## src/rtl/filter_out_aligner.sv

```systemverilog
// filter_out_aligner: tags raw filter results with their frame position. It
// keeps the interior (valid-window) results and frames them with sop/eop.
// The results are buffered in a small first-word-fall-through FIFO for a
// downstream consumer that may stall.
// Optional build macro FILTER_BORDER_ZERO_EN: keep every beat and force the
// data of border beats to zero, giving a full-size output frame.
module filter_out_aligner #(
    parameter int unsigned FP_WORD_LENGTH = 32,
    parameter int unsigned IMAGE_WIDTH    = 640,
    parameter int unsigned IMAGE_HEIGHT   = 480,
    parameter int unsigned KERNEL_SIZE    = 3,
    parameter int unsigned FIFO_DEPTH     = 4
) (
    input  logic                      clk,
    input  logic                      reset_n,
    input  logic                      in_valid,
    input  logic                      in_sof,
    input  logic [FP_WORD_LENGTH-1:0] in_data,
    output logic                      out_valid,
    input  logic                      out_ready,
    output logic [FP_WORD_LENGTH-1:0] out_data,
    output logic                      out_sop,
    output logic                      out_eop,
    output logic                      frame_done,
    output logic                      overflow,
    input  logic                      clr_overflow
);

    localparam int unsigned COL_W = (IMAGE_WIDTH  > 1) ? $clog2(IMAGE_WIDTH)  : 1;
    localparam int unsigned ROW_W = (IMAGE_HEIGHT > 1) ? $clog2(IMAGE_HEIGHT) : 1;
    localparam int unsigned PTR_W = (FIFO_DEPTH   > 1) ? $clog2(FIFO_DEPTH)   : 1;
    localparam int unsigned CNT_W = PTR_W + 1;

    localparam logic [COL_W-1:0] COL_LAST = COL_W'(IMAGE_WIDTH - 1);
    localparam logic [ROW_W-1:0] ROW_LAST = ROW_W'(IMAGE_HEIGHT - 1);
    localparam logic [COL_W-1:0] COL_EDGE = COL_W'(KERNEL_SIZE - 1);
    localparam logic [ROW_W-1:0] ROW_EDGE = ROW_W'(KERNEL_SIZE - 1);
    localparam logic [CNT_W-1:0] CNT_FULL = CNT_W'(FIFO_DEPTH);

    typedef struct packed {
        logic                      sop;
        logic                      eop;
        logic [FP_WORD_LENGTH-1:0] data;
    } entry_t;

    logic [COL_W-1:0] col;
    logic [ROW_W-1:0] row;
    logic [COL_W-1:0] tag_col;
    logic [ROW_W-1:0] tag_row;
    logic [COL_W-1:0] col_nxt;
    logic [ROW_W-1:0] row_nxt;

    logic   interior;
    logic   chosen;
    entry_t push_entry;

    entry_t           mem [FIFO_DEPTH];
    logic [PTR_W-1:0] wr_ptr;
    logic [PTR_W-1:0] rd_ptr;
    logic [CNT_W-1:0] count;
    logic [CNT_W-1:0] count_nxt;

    logic   full;
    logic   pop;
    logic   push;
    logic   drop;
    entry_t head;

    // Position tag of the current beat: a start-of-frame beat is always (0,0).
    always_comb begin
        tag_col = col;
        tag_row = row;
        if (in_sof) begin
            tag_col = '0;
            tag_row = '0;
        end
    end

    // Raster advance from the tagged position, wrapping at line and frame ends.
    always_comb begin
        col_nxt = tag_col + COL_W'(1);
        row_nxt = tag_row;
        if (tag_col == COL_LAST) begin
            col_nxt = '0;
            row_nxt = (tag_row == ROW_LAST) ? '0 : tag_row + ROW_W'(1);
        end
    end

    // Beat selection and the entry that would be pushed for it.
    always_comb begin
        interior        = (tag_col >= COL_EDGE) && (tag_row >= ROW_EDGE);
        push_entry.eop  = (tag_col == COL_LAST) && (tag_row == ROW_LAST);
`ifdef FILTER_BORDER_ZERO_EN
        chosen          = 1'b1;
        push_entry.data = interior ? in_data : '0;
        push_entry.sop  = (tag_col == '0) && (tag_row == '0);
`else
        chosen          = interior;
        push_entry.data = in_data;
        push_entry.sop  = (tag_col == COL_EDGE) && (tag_row == ROW_EDGE);
`endif
    end

    // FIFO handshake: a full FIFO still accepts a push when the head leaves.
    always_comb begin
        head      = mem[rd_ptr];
        full      = (count == CNT_FULL);
        pop       = out_valid && out_ready;
        push      = in_valid && chosen && (!full || pop);
        drop      = in_valid && chosen && full && !pop;
        count_nxt = count + CNT_W'(push) - CNT_W'(pop);
    end

    // Head entry falls through onto the output port.
    assign out_data = head.data;
    assign out_sop  = head.sop;
    assign out_eop  = head.eop;

    // Position counters advance on every input beat, chosen or not.
    always_ff @(posedge clk or negedge reset_n) begin
        if (!reset_n) begin
            col <= '0;
            row <= '0;
        end else if (in_valid) begin
            col <= col_nxt;
            row <= row_nxt;
        end
    end

    // FIFO storage; cleared on reset so the head reads zero.
    always_ff @(posedge clk or negedge reset_n) begin
        if (!reset_n) begin
            for (int unsigned i = 0; i < FIFO_DEPTH; i++) begin
                mem[i] <= '0;
            end
        end else if (push) begin
            mem[wr_ptr] <= push_entry;
        end
    end

    // FIFO pointers, occupancy and the registered valid flag.
    always_ff @(posedge clk or negedge reset_n) begin
        if (!reset_n) begin
            wr_ptr    <= '0;
            rd_ptr    <= '0;
            count     <= '0;
            out_valid <= 1'b0;
        end else begin
            if (push) begin
                wr_ptr <= wr_ptr + PTR_W'(1);
            end
            if (pop) begin
                rd_ptr <= rd_ptr + PTR_W'(1);
            end
            count     <= count_nxt;
            out_valid <= (count_nxt != '0);
        end
    end

    // End-of-frame pulse and sticky overflow flag; a new drop beats a clear.
    always_ff @(posedge clk or negedge reset_n) begin
        if (!reset_n) begin
            frame_done <= 1'b0;
            overflow   <= 1'b0;
        end else begin
            frame_done <= pop && head.eop;
            if (drop) begin
                overflow <= 1'b1;
            end else if (clr_overflow) begin
                overflow <= 1'b0;
            end
        end
    end

endmodule

```

## config.mk

```make
export PLATFORM = ihp-sg13g2
export DESIGN_NAME = filter_out_aligner
export DESIGN_NICKNAME = d
export VERILOG_FILES = /design/src/rtl/filter_out_aligner.sv
export SDC_FILE = /design/constraint.sdc
export NUM_CORES = 1
export LEC_CHECK = 0
export CORE_MARGIN = 20
export CORE_UTILIZATION = 60
export CTS_CLUSTER_DIAMETER = 200
export CTS_CLUSTER_SIZE = 4
export DETAILED_ROUTE_END_ITERATION = 8
export DONT_BUFFER_PORTS = 1
export PLACE_DENSITY = 0.9
export SLEW_MARGIN = 20
export SYNTH_ARGS = -nofsm -noshare
export SYNTH_HDL_FRONTEND = slang
export SYNTH_SLANG_ARGS = --single-unit
export TNS_END_PERCENT = 1
```

## constraint.sdc

```tcl
create_clock -name clk -period 2.55 [get_ports clk]
set_input_delay 0.1275 -clock clk [delete_from_list [all_inputs] [get_ports clk]]
set_output_delay 0.1275 -clock clk [all_outputs]
set_load 0.01 [all_outputs]
```

=== Word level (Yosys, flattened, before mapping) ===
Index checks and enable logic that the tools add are counted.

* $add $sub $neg: 6
* Magnitude comparators: 5
* Muxes and demuxes: 13
* Reduce and logical (&&, ||, !) cells: 15
* Bitwise logic cells: 2
* Equality and inequality tests: 5

{| class="wikitable"
|+ Operators with widths
! cell !! number
|-
| $bwmux W136 || 1
|-
| $mux W34 || 3
|-
| $bmux W34 S2 || 1
|-
| $demux W34 S2 || 1
|-
| $mux W9 || 3
|-
| $mux W10 || 2
|-
| $add A10 B1 Y10 const B || 1
|-
| $eq A10 B10 Y1 const B || 1
|-
| $eq A10 B2 Y1 const B || 1
|-
| $ge A10 B2 Y1 const B || 1
|-
| $logic_and A1 B1 Y1 || 10
|-
| $add A9 B1 Y9 const B || 1
|-
| $eq A9 B2 Y1 const B || 1
|-
| $eq A9 B9 Y1 const B || 1
|-
| $ge A9 B2 Y1 const B || 1
|-
| $ge A3 B3 Y1 const B || 2
|-
| $not A2 Y3 || 2
|-
| $add A2 B1 Y2 const B || 2
|-
| $add A3 B1 Y3 || 1
|-
| $eq A3 B3 Y1 const B || 1
|-
| $lt A3 B1 Y1 const B || 1
|-
| $reduce_bool A3 Y1 || 1
|-
| $sub A3 B1 Y3 || 1
|-
| $logic_not A1 Y1 || 2
|-
| other kinds (3) || 4
|}

* Bits of input ports: 38
* Register bits after elaboration: 165
* Logic and storage cells: 66
* Output and inout bits: 37

=== Logic depth before layout (Yosys ltp) ===
Gate-level depths: netlist of the first run.

* Depth after elaboration: 8
* Gate-level depth with buffers: 10
* Mapped depth without buffers: 5

=== Worst setup path before layout of the first run ===
OpenSTA, ideal clock, no wires.

* Path kind: register -> register
* Start point: register col[7]
* End point: register mem[103] in the netlist's numbering
* Path buffers: 5
* Setup time: 117 ps
* Required time: 2433 ps
* Setup slack: 1160 ps
* Stages on the path, launching flop included: 11
* Clock period less this slack: 1390 ps
* Data arrival time: 1273 ps
* Path through: dfrbpq_1 > buf_2 > nor4_1 > nand3_1 > buf_1 > and2_1 > buf_1 > and3_1 > buf_2 > buf_2 > mux2_1

* Longest elaborated chain between the ends: 5

{| class="wikitable"
|+ Ends and longest elaborated chain
! element !! line !! RTL
|-
| start, declared || 46 || <nowiki>logic [COL_W-1:0] col;</nowiki>
|-
| start signal, assigned || 125 || <nowiki>col <= col_nxt;</nowiki>
|-
| $mux W10 || 73 || <nowiki>if (in_sof) begin</nowiki>
|-
| $ge A10 B2 Y1 || 91 || <nowiki>interior = (tag_col >= COL_EDGE) && (tag_row >= ROW_EDGE);</nowiki>
|-
| $logic_and A1 B1 Y1 || 91 ||
|-
| $logic_and A1 B1 Y1 (2 in a row) || 109 || <nowiki>push = in_valid && chosen && (!full || pop);</nowiki>
|-
| end signal, assigned by index || 137 || <nowiki>mem[wr_ptr] <= push_entry;</nowiki>
|-
| end, declared || 57 || <nowiki>entry_t mem [FIFO_DEPTH];</nowiki>
|}

No other way between the ends.
A chain may end at the register's enable or synchronous reset.

=== Worst setup path after layout of the first run ===
* Start point: input in_valid
* End point: register mem[50] in the netlist's numbering

* Longest elaborated chain between the ends: 2

{| class="wikitable"
|+ Ends and longest elaborated chain
! element !! line !! RTL
|-
| start, declared || 16 || <nowiki>input logic in_valid,</nowiki>
|-
| $logic_and A1 B1 Y1 (2 in a row) || 109 ||
|}

No other way between the ends.

==> impl_metrics.csv, run 1 <==
group,metric,value,unit
floorplan,die_w,191.9,um
synthesis,synth_seq_cells,165,
run_status,violations,"negative hold slack, max-fanout violations",
finish,syn2layout_area_growth,16.26,%
floorplan,rows,39,
global_routing,grt_max_degree,117,
floorplan,die_y,191.9,um
route,detail_route.wl_per_cell,38.13,um
run_status,outcome,"finished with violations",
route,vias_per_cell,7.474,
timing,fin_crit_sh,74.96,%
route,first_pass_iters,4,
timing,min_period,1911,ps
timing,rsz0062_at_grt,"false",
synthesis,post_synth_num_cell_types,28,
clocking,clk_latency,370,ps
clocking,cts_resized,0,
timing,hold_ws,-99.06,ps
route,drcViolationCount,0,
synthesis,synthCells,556,
worst_setup_path,worstPathMaxFanout,8,
floorplan,placeableCoreArea,22360,um2
finish,num-nets-final,697,
timing,drv_slew,0,
synthesis,synth-seq-area-share,58.37,%
synthesis,synth_nets,594,
floorplan,num_io_pins,75,
floorplan,n_tap_cell,0,
synthesis,syn_area_per_cell,24.91,um2
route,detail_route.iter0.violations,264,
flow_run,maxCapViolCount,0,
clocking,cts_buffers,49,
timing,hold_viol,113,
timing,finalSetupViolCount,0,
power,ir_drop,0.006366,V
floorplan,die_area,36840,um2
clocking,clock_path_buffers,3,
power,power,9.603,mW
worst_setup_path,worstPathRequired,2800,ps
worst_setup_path,cp-start-kind,"input pin",
clocking,clkSlewWorstSetupHoldPaths,30,ps
timing,tns,0,ps
finish,final_layout_size_suffix_gt1_share,7.855,%
clocking,cts_tree,"built",
timing,fmax,523.2,MHz
synthesis,synth-warning-count,1,
power,cellPowerDensity,596.5,nW/um2
global_routing,antenna_found_initial,0,
route,drtAntennaViolNets,0,
timing,drv_fanout,1,
timing,worst_pin_slew,620.5,ps
worst_setup_path,end_kind,"flip-flop",
floorplan,start_util,61.94,%
power,p_leak,540.5,nW
global_routing,grt.overflow.total,0,
clocking,htreeDepth,5,
route,wl,25.24,mm
global_routing,grt_pass1_wl,38.05,mm
worst_setup_path,r2r.worst_path.cells,7,
placed_design,dp_hpwl,15.77,mm
clocking,clock-sinks,165,
placed_design,place.gp.congestion,0.4845,
finish,diodes,0,
finish,fillers,817,
global_routing,track_usage,9.025,%
worst_setup_path,cp.arrival,2160,ps
timing,slew_headroom,75.25,%
clocking,clock_tree.root_cell,"buf_8",
worst_setup_path,crit_type,"input pin to flip-flop",
global_routing,grt_pass1_vias,5202,
placed_design,io_buffers,0,
route,vias,4948,
synthesis,syn_area,13850,um2
hold_path,holdCritPathClass,"input pin to async pin",
timing,fin_worst_skew,7.183,ps
-- layout by cell type (no fill, tap or decap), types with 12 or more instances in the layout --
cell type / synthesis / layout
buf_1: 30 / 49
buf_16: 0 / 16
buf_8: 1 / 33
dfrbpq_1: 165 / 165
dlygate4sd3_1: 0 / 41
inv_1: 14 / 19
mux2_1: 135 / 135
mux4_1: 34 / 34
nand2_1: 25 / 25
nand3_1: 12 / 12
nand4_1: 13 / 13
o21ai_1: 28 / 28
-- stage by stage --
stage,setup slack (ps),instance area (um2),hold slack (ps),std cells,utilization (%)
final,638.5,16100,-99.06,662,72.01
after global routing,484.6,16100,8.277,662,72.01
after CTS,569.1,16000,7.109,649,71.54
after detailed placement,711.5,13810,217.7,555,61.77
after global placement,750.9,13810,216.7,555,61.77
after floorplan,1160,13850,224.5,556,-
-- layer usage --
| layer | GRT usage (%) | vias to the layer above | wire length (um) |
|---|---|---|---|
| Metal5 | 0 | - | 37 |
| Metal4 | 0 | 3 | 492 |
| Metal3 | 13.89 | 103 | 10700 |
| Metal2 | 23.28 | 2422 | 14020 |
| Metal1 | - | 2420 | - |
-- registers in the layout (all words and copies together) (netlist names) --
signal,cells
col,10
count,3
frame_done,1
mem,136
out_valid,1
overflow,1
rd_ptr,2
row,9
wr_ptr,2
-- where the power goes --
| group | internal [mW] | switching [mW] |
|---|---|---|
| sequential | 4.70 | 0.378 |
| combinational | 1.12 | 0.689 |
| clock | 1.86 | 0.846 |
| total | 7.69 | 1.91 |
-- path summary, 6_finish.rpt --
check,startpoint,to,slack [ps]
max,in_valid,mem[50],640
min,reset_n,mem[104],-100
max reg2reg,col[0],col[8],670
min reg2reg,mem[33],mem[33],280
max in group asynchronous,reset_n,count[0],1520
min in group clk,in_sof,row[0],60
-- critical path, stage by stage --
cell           delay (ps)
dlygate4sd3_1         360
buf_1                 180
nand2b_1              150
a21oi_1               240
nand4_1               590
buf_1                 320
mux2_1                190
-- Yosys cell counts --
| master | count | area [um2] |
|---|---|---|
| and2_1 | 10 | 90.72 |
| nor4_1 | 11 | 119.8 |
| dfrbpq_1 | 165 | 8083 |
| mux2_1 | 135 | 2449 |
| or3_1 | 3 | 38.10 |
| nor3_1 | 11 | 99.79 |
| xnor2_1 | 5 | 72.58 |
| and4_1 | 4 | 58.06 |
| a22oi_1 | 2 | 21.70 |
| nand3_1 | 12 | 108.9 |
| nor4_2 | 1 | 21.77 |
| buf_2 | 9 | 81.65 |
| nor2_1 | 11 | 79.83 |
| nand2b_1 | 7 | 63.50 |
| nor2b_1 | 5 | 45.36 |
| or2_1 | 1 | 9.072 |
| or4_1 | 3 | 43.55 |
| xor2_1 | 1 | 14.52 |
| buf_8 | 1 | 23.59 |
| and3_1 | 3 | 38.10 |
| nand2_1 | 25 | 181.4 |
| o21ai_1 | 28 | 254.0 |
| inv_1 | 14 | 76.20 |
| nand4_1 | 13 | 141.5 |
| a21oi_1 | 9 | 81.65 |
| a21o_1 | 3 | 38.10 |
| buf_1 | 30 | 217.7 |
| mux4_1 | 34 | 1295 |
-- logic make-up after synthesis --
logic type / Yosys count / share of synthesized area, %
and+or+nand+nor: 120 / 8.227
DFF: 165 / 58.37
muxes: 169 / 27.04
buffers and inverters: 54 / 2.882
xor gates and xnor gates: 6 / 0.6289
AOI/OAI and AO/OA: 42 / 2.855
-- what timing repair did --
| action | 4_1_cts | 5_1_grt |
|---|---|---|
| endpoints found under the hold margin | 185 | 1 |
| hold buffers | 40 | 1 |
| setup buffers | 0 | 0 |
-- cell type report --
cell class | instances | area [um2] | share of cell area (%)
clock buffers | 49 | 1504 | 9.342
clock inverters | 5 | 27.22 | 0.1690
inverters | 14 | 76.20 | 0.4733
multi-input cells | 337 | 5367 | 33.33
flip-flops and latches | 165 | 8083 | 50.20
repair buffers | 92 | 1043 | 6.480
(Power assumes the default switching activity.)
==> run 2, diff against run 1 <==
Settings changed: ABC_AREA set to 1, CORE_UTILIZATION 60 to 56, PLACE_DENSITY 0.9 to 0.88.
Clock period 2.55 ns to 1.7 ns, I/O delays scaled along.
==> run 2 against run 1 <==
- the flow still finishes with violations (negative hold slack, max-fanout violations)
- register-to-register slack got worse by 560 ps
- synthesized area increased by 4.3%
- routed wire length is 6.0% higher
- clock power grew 51%
- utilization is 4.6 points lower
- non-clock buffer count grew 49
- die area grew 9.3%
- flip-flop and latch count unchanged
- global-route usage is 0.14 points lower
- hold slack better by 78 ps
- combinational power is 45% higher
- first-iteration DRC count rose by 31%
- critical path type is now flip-flop to flip-flop
==> impl_metrics.csv, run 2 <==
group,metric,value,unit
route,first_pass_iters,4,
finish,num-nets-final,1057,
timing,tns,0,ps
worst_setup_path,cp_cell_sequence,"nand3_1 > nor3_2 > nand3b_1 > o21ai_1 > dlygate4sd3_1 > nor2_1 > dlygate4sd3_1",
finish,top_register,"mem",
power,ir_drop,0.008149,V
worst_setup_path,reg2reg_from,"col[0]",
synthesis,post_synth_num_cell_types,28,
clocking,cts_tree,"built",
floorplan,n_tap_cell,0,
placed_design,place.gp.congestion,0.5033,
route,vias,6599,
synthesis,synth-seq-area-share,55.94,%
timing,drv_slew,0,
finish,final_common_cell,"a21oi_1",
synthesis,synthTopCellsByCount,"a21oi_1 (206), dfrbpq_1 (165), nor2_1 (152)",
timing,fin_worst_skew,6.746,ps
placed_design,io_buffers,0,
route,wl,26.76,mm
worst_setup_path,setup.worst_path.start,"col[0]",
synthesis,netlist.area_leader.share,55.94,%
synthesis,syn_area,14450,um2
route,drtAntennaViolNets,0,
global_routing,grt.overflow.total,0,
timing,rsz0062_at_grt,"false",
finish,diodes,0,
placed_design,dp_hpwl,17.68,mm
clocking,clock-sinks,165,
timing,hold_viol,20,
floorplan,die_y,200.6,um
worst_setup_path,crit_type,"flip-flop to flip-flop",
global_routing,grt_max_degree,166,
power,power,14.55,mW
clocking,htreeDepth,5,
floorplan,die_w,200.6,um
route,vias_per_cell,6.457,
clocking,clk_latency,380,ps
placed_design,place_ws,112.3,ps
synthesis,synth-warning-count,1,
timing,min_period,1586,ps
floorplan,rows,41,
timing,finalSetupViolCount,0,
finish,top_regs,"mem: 136 flops, col: 10 flops, row: 9 flops",
finish,fillers,1112,
clocking,clock_tree.root_cell,"buf_8",
synthesis,yosysTopAreaCell,"dfrbpq_1",
worst_setup_path,end_kind,"flip-flop",
floorplan,start_util,58.16,%
clocking,cts_buffers,49,
clocking,clock_path_buffers,3,
worst_setup_path,cpPeakStageDelay,380,ps
global_routing,track_usage,8.885,%
synthesis,synthCells,882,
run_status,violations,"negative hold slack, max-fanout violations",
run_status,outcome,"finished with violations",
floorplan,die_area,40250,um2
finish,largest_reg_flops,136,
worst_setup_path,crit_top_cell,"dlygate4sd3_1",
worst_setup_path,worstPathRequired,1960,ps
timing,drv_fanout,6,
synthesis,synth_flop_cell,"dfrbpq_1",
flow_run,maxCapViolCount,0,
global_routing,grt.metal4_usage,0.03333,%
route,detail_route.wl_per_cell,26.18,um
global_routing,metal2_usage,22.33,%
synthesis,yosys-top-cells-area,"dfrbpq_1 (56%), a21oi_1 (13%), nor2_1 (7.6%), nand2_1 (5.2%), buf_8 (3.4%)",
floorplan,placeableCoreArea,24850,um2
clocking,post-cts-setup-buffers,0,
timing,fin_ws,114.0,ps
timing,hold_ws,-20.65,ps
global_routing,antenna_found_initial,0,
route,route.metal3.wl,11.80,mm
synthesis,synth_seq_cells,165,
route,detail_route.iter0.violations,347,
global_routing,busiest_layer,"Metal2",
route,wl_metal4,1.031,mm
hold_path,holdCritPathClass,"input pin to async pin",
floorplan,num_io_pins,75,
timing,worst_pin_slew,616.6,ps
timing,slew_headroom,75.41,%
worst_setup_path,cp.arrival,1840,ps
global_routing,grt_pass1_vias,6582,
timing,fmax,630.5,MHz
route,wl_metal2,13.92,mm
power,cellPowerDensity,869.1,nW/um2
timing,fin_crit_sh,93.30,%
global_routing,gr-usage-metal3,14.07,%
finish,final_layout_size_suffix_gt1_share,8.904,%
worst_setup_path,worstPathMaxFanout,5,
worst_setup_path,cp-start-kind,"flip-flop",
worst_setup_path,crit_family,"buffers and inverters",
synthesis,synth_nets,920,
clocking,clkSlewWorstSetupHoldPaths,30,ps
synthesis,synth.most_common_cell,"a21oi_1",
power,p_leak,635.9,nW
global_routing,grt_pass1_wl,41.61,mm
worst_setup_path,crit_slowest_cell,"dlygate4sd3_1",
synthesis,syn_area_per_cell,16.38,um2
worst_setup_path,path_buf_inv,2,
finish,syn2layout_area_growth,15.87,%
finish,final_cell_mix,"a21oi_1 (206), dfrbpq_1 (163), nor2_1 (152)",
route,drcViolationCount,0,
run 2: changes by cell type after synthesis, moves of 9 or more:
| cell | delta |
|---|---|
| a21oi_1 | +197 |
| nor2_1 | +141 |
| mux2_1 | -130 |
| nand2_1 | +78 |
| inv_1 | +59 |
| mux4_1 | -34 |
| a22oi_1 | +31 |
| buf_8 | +20 |
| and2_1 | -10 |
| nand4_1 | -10 |
| nand3_1 | +9 |
| nor2_2 | +9 |
run 2: where the power goes:
group | internal, mW | total [mW] | switching, mW
Sequential | 7.29 | 7.84 | 0.554
Combinational | 0.949 | 2.62 | 1.67
Clock | 2.80 | 4.09 | 1.29
run 2: metrics by stage:
stage | cells | util (%) | area [um2]
after floorplan | 882 | - | 14450
after detailed placement | 915 | 57.51 | 14290
after global placement | 915 | 57.51 | 14290
after global routing | 1022 | 67.39 | 16740
final | 1022 | 67.39 | 16740
after CTS | 1015 | 66.69 | 16570
run 2: repair_timing:
action / 4_1_cts / 5_1_grt
endpoints found under the hold margin: 237 / 9
setup endpoints to repair: 0 / 83
resized for setup: 0 / 12
hold buffers: 46 / 5
run 2: area by class of cell:
class	count	area (um2)	share of cell area [%]
flip-flops and latches	165	8087	48.30
multi-input cells	588	5108	30.50
repair buffers	141	1584	9.460
inverters	74	433.6	2.590
clock inverters	5	27.22	0.1625
clock buffers	49	1504	8.984
run 2: path summary, 6_finish.rpt:
check / slack, ps / depth (start not counted) / endpoint
worst max register to register: 110 / 7 / col[5]
min in group clk: 10 / 5 / row[6]
max in group asynchronous: 920 / 1 / mem[93]
worst min register to register: 300 / 2 / mem[129]
worst min-delay path: -20 / 1 / row[6]
worst max-delay path: 110 / 7 / col[5]
run 2: logic make-up (layout without fill, tap and decap cells):
logic type      Yosys count  after routing  share of synthesized area, %
compound gates          262            262                         16.89
xor+xnor                  9              9                        0.9041
buf+inv                 129            269                         8.715
flops                   165            165                         55.94
mux                       5              5                        0.6279
simple gates            312            312                         16.92
run 2: metal layers:
layer / vias up / share of wire (%)
Metal1: 3337 / -
Metal2: 3069 / 52
Metal3: 191 / 44
Metal4: 2 / 3.9
Metal5: - / 0
==> run 3, diff against run 2 <==
Settings changed: GPL_TIMING_DRIVEN set to 0.
==> run 3 against run 2 <==
- the flow finishes with violations (max-fanout violations)
- via count up 3.4%
- global-route usage up 1.6 points
- die area unchanged
- flip-flop and latch count unchanged
- power up 1.8%
- clock power about the same
- design area up 4.4%
- clock skew up 3.7 ps
- utilization up 2.9 points
- critical path type unchanged
- critical endpoint is now mem[64]
- largest cell class unchanged
==> impl_metrics.csv, run 3 (synthesized netlist as in run 2, its figures left out) <==
group,metric,value,unit
run_status,outcome,"finished with violations",
run_status,violations,"max-fanout violations",
finish,top_regs,"mem: 136 flops, col: 10 flops, row: 9 flops",
worst_setup_path,cp-start-kind,"flip-flop",
route,detail_route.wl_per_cell,30.54,um
worst_setup_path,cp.arrival,1850,ps
route,wl_metal2,16.26,mm
route,topRoutingLayerUsed,"Metal5",
worst_setup_path,rrSetupSlack,90,ps
finish,diodes,0,
timing,fin_ws,94.74,ps
clocking,clkSlewWorstSetupHoldPaths,30,ps
timing,fin_crit_sh,94.43,%
clocking,htreeDepth,5,
route,detail_route.iter0.violations,408,
clocking,clk_latency,370,ps
floorplan,num_io_pins,75,
power,power_frac_clock,27.5,%
finish,num-nets-final,1074,
timing,fmax,623.0,MHz
timing,rsz0062_at_grt,"true",
timing,drv_slew,0,
finish,top_register,"mem",
clocking,clock-sinks,165,
finish,syn2layout_area_growth,20.92,%
timing,worst_pin_slew,840.6,ps
hold_path,holdCritPathClass,"input pin to flip-flop",
finish,final_common_cell,"a21oi_1",
route,wl,31.73,mm
placed_design,place_area,14830,um2
timing,hold_viol,0,
route,vias_per_cell,6.569,
global_routing,antenna_found_initial,0,
worst_setup_path,cpPeakStageDelay,190,ps
timing,hold_ws,20.43,ps
worst_setup_path,crit_slowest_cell,"dfrbpq_1",
global_routing,grt.overflow.total,0,
placed_design,io_buffers,0,
floorplan,die_area,40250,um2
power,ir_drop,0.03273,V
finish,final_cell_mix,"a21oi_1 (206), dfrbpq_1 (164), nor2_1 (152)",
power,p_comb_share,19.7,%
floorplan,die_y,200.6,um
worst_setup_path,end_kind,"flip-flop",
placed_design,place_ws,-532.2,ps
timing,drv_fanout,8,
timing,min_period,1605,ps
timing,finalSetupViolCount,0,
placed_design,place.gp.congestion,0.5058,
power,sw_frac_of_total,24.95,%
worst_setup_path,worstPathRequired,1940,ps
clocking,cts_tree,"built",
finish,final_area,17470,um2
worst_setup_path,worstPathMaxFanout,8,
hold_path,hold_depth,6,
floorplan,n_tap_cell,0,
route,route.metal3.wl,13.68,mm
route,drcViolationCount,0,
floorplan,start_util,58.16,%
power,switching_power,3.695,mW
route,drtAntennaViolNets,0,
clocking,clock_tree.root_cell,"buf_8",
global_routing,track_usage,10.44,%
finish,largest_reg_flops,136,
timing,fin_worst_skew,10.50,ps
timing,slew_headroom,66.48,%
global_routing,grt_pass1_wl,47.66,mm
power,cellPowerDensity,847.6,nW/um2
finish,final_layout_size_suffix_gt1_share,14.24,%
route,vias,6825,
clocking,clock_path_buffers,3,
global_routing,grt_pass1_vias,6871,
floorplan,die_w,200.6,um
worst_setup_path,crit_type,"flip-flop to flip-flop",
route,first_pass_iters,5,
worst_setup_path,r2r.worst_path.cells,15,
placed_design,dp_hpwl,21.52,mm
clocking,cts_buffers,49,
floorplan,placeableCoreArea,24850,um2
power,p_leak,618.7,nW
power,power,14.81,mW
power,internal_power,11.11,mW
power,p_seq_share,52.8,%
route,wl_metal4,1.753,mm
worst_setup_path,cp_cell_sequence,"inv_1 > nor2_1 > inv_1 > nand2_1 > nor2_2 > nand3_1 > nand2_2 > nor2_2 > nand2_2 > nor2_2 > buf_8 > buf_8 > buf_8 > buf_4 > a21oi_1",
global_routing,grt_max_degree,166,
flow_run,maxCapViolCount,0,
floorplan,rows,41,
-- run 3: repair_timing --
item	4_1_cts	5_1_grt
endpoints found under the hold margin	230	12
hold buffers	36	9
setup buffers	5	2
endpoints found under the setup margin	154	145
pin swaps	8	9
gates resized for setup	45	26
-- run 3: per-layer routing --
metal / track usage (%) / vias to the layer above
Metal1: - / 3373
Metal2: 26.01 / 3177
Metal3: 16.38 / 271
Metal4: 0.4667 / 4
Metal5: 0 / -
-- run 3: worst paths after layout --
| path | startpoint | endpoint |
|---|---|---|
| max in group asynchronous | reset_n | mem[22] |
| min in group asynchronous | reset_n | count[0] |
| max | col[9] | mem[64] |
| min reg2reg | mem[40] | mem[40] |
| max reg2reg | col[9] | mem[64] |
| min | in_sof | row[7] |
-- run 3: critical path, delay by kind of cell (launching register included) --
kind                   cells  cell delay (ps)
AND/OR/NAND/NOR            8              680
buffers and inverters      6              530
flip-flops                 1              190
AO/OA/AOI/OAI              1               70
-- run 3: final cells by class --
type | count | area, um2
Fill cell | 1048 | 7374
Multi-Input combinational cell | 588 | 5108
Timing Repair Buffer | 104 | 1484
Sequential cell | 165 | 8085
Buffer | 54 | 831.0
Clock inverter | 5 | 27.22
Clock buffer | 49 | 1504
Inverter | 74 | 433.6
-- run 3: power groups by stage --
| stage | Clock, mW | Sequential [mW] | Combinational (mW) |
|---|---|---|---|
| after floorplan | 0 | 7.67 | 1.83 |
| after global placement | 0 | 7.76 | 2.48 |
| after detailed placement | 0 | 7.80 | 2.74 |
| after CTS | 4.07 | 7.79 | 2.86 |
| after global routing | 4.26 | 7.91 | 3.27 |
| final | 4.08 | 7.82 | 2.91 |
-- run 3: through the flow --
step                setup TNS, ps  instances  utilization, %
global placement                0        882           58.16
finish                          0       1039           70.32
detailed placement         -51130        934           59.68
global route               -577.6       1039           70.32
floorplan                       0        882               -
CTS                        -19.30       1029           68.88
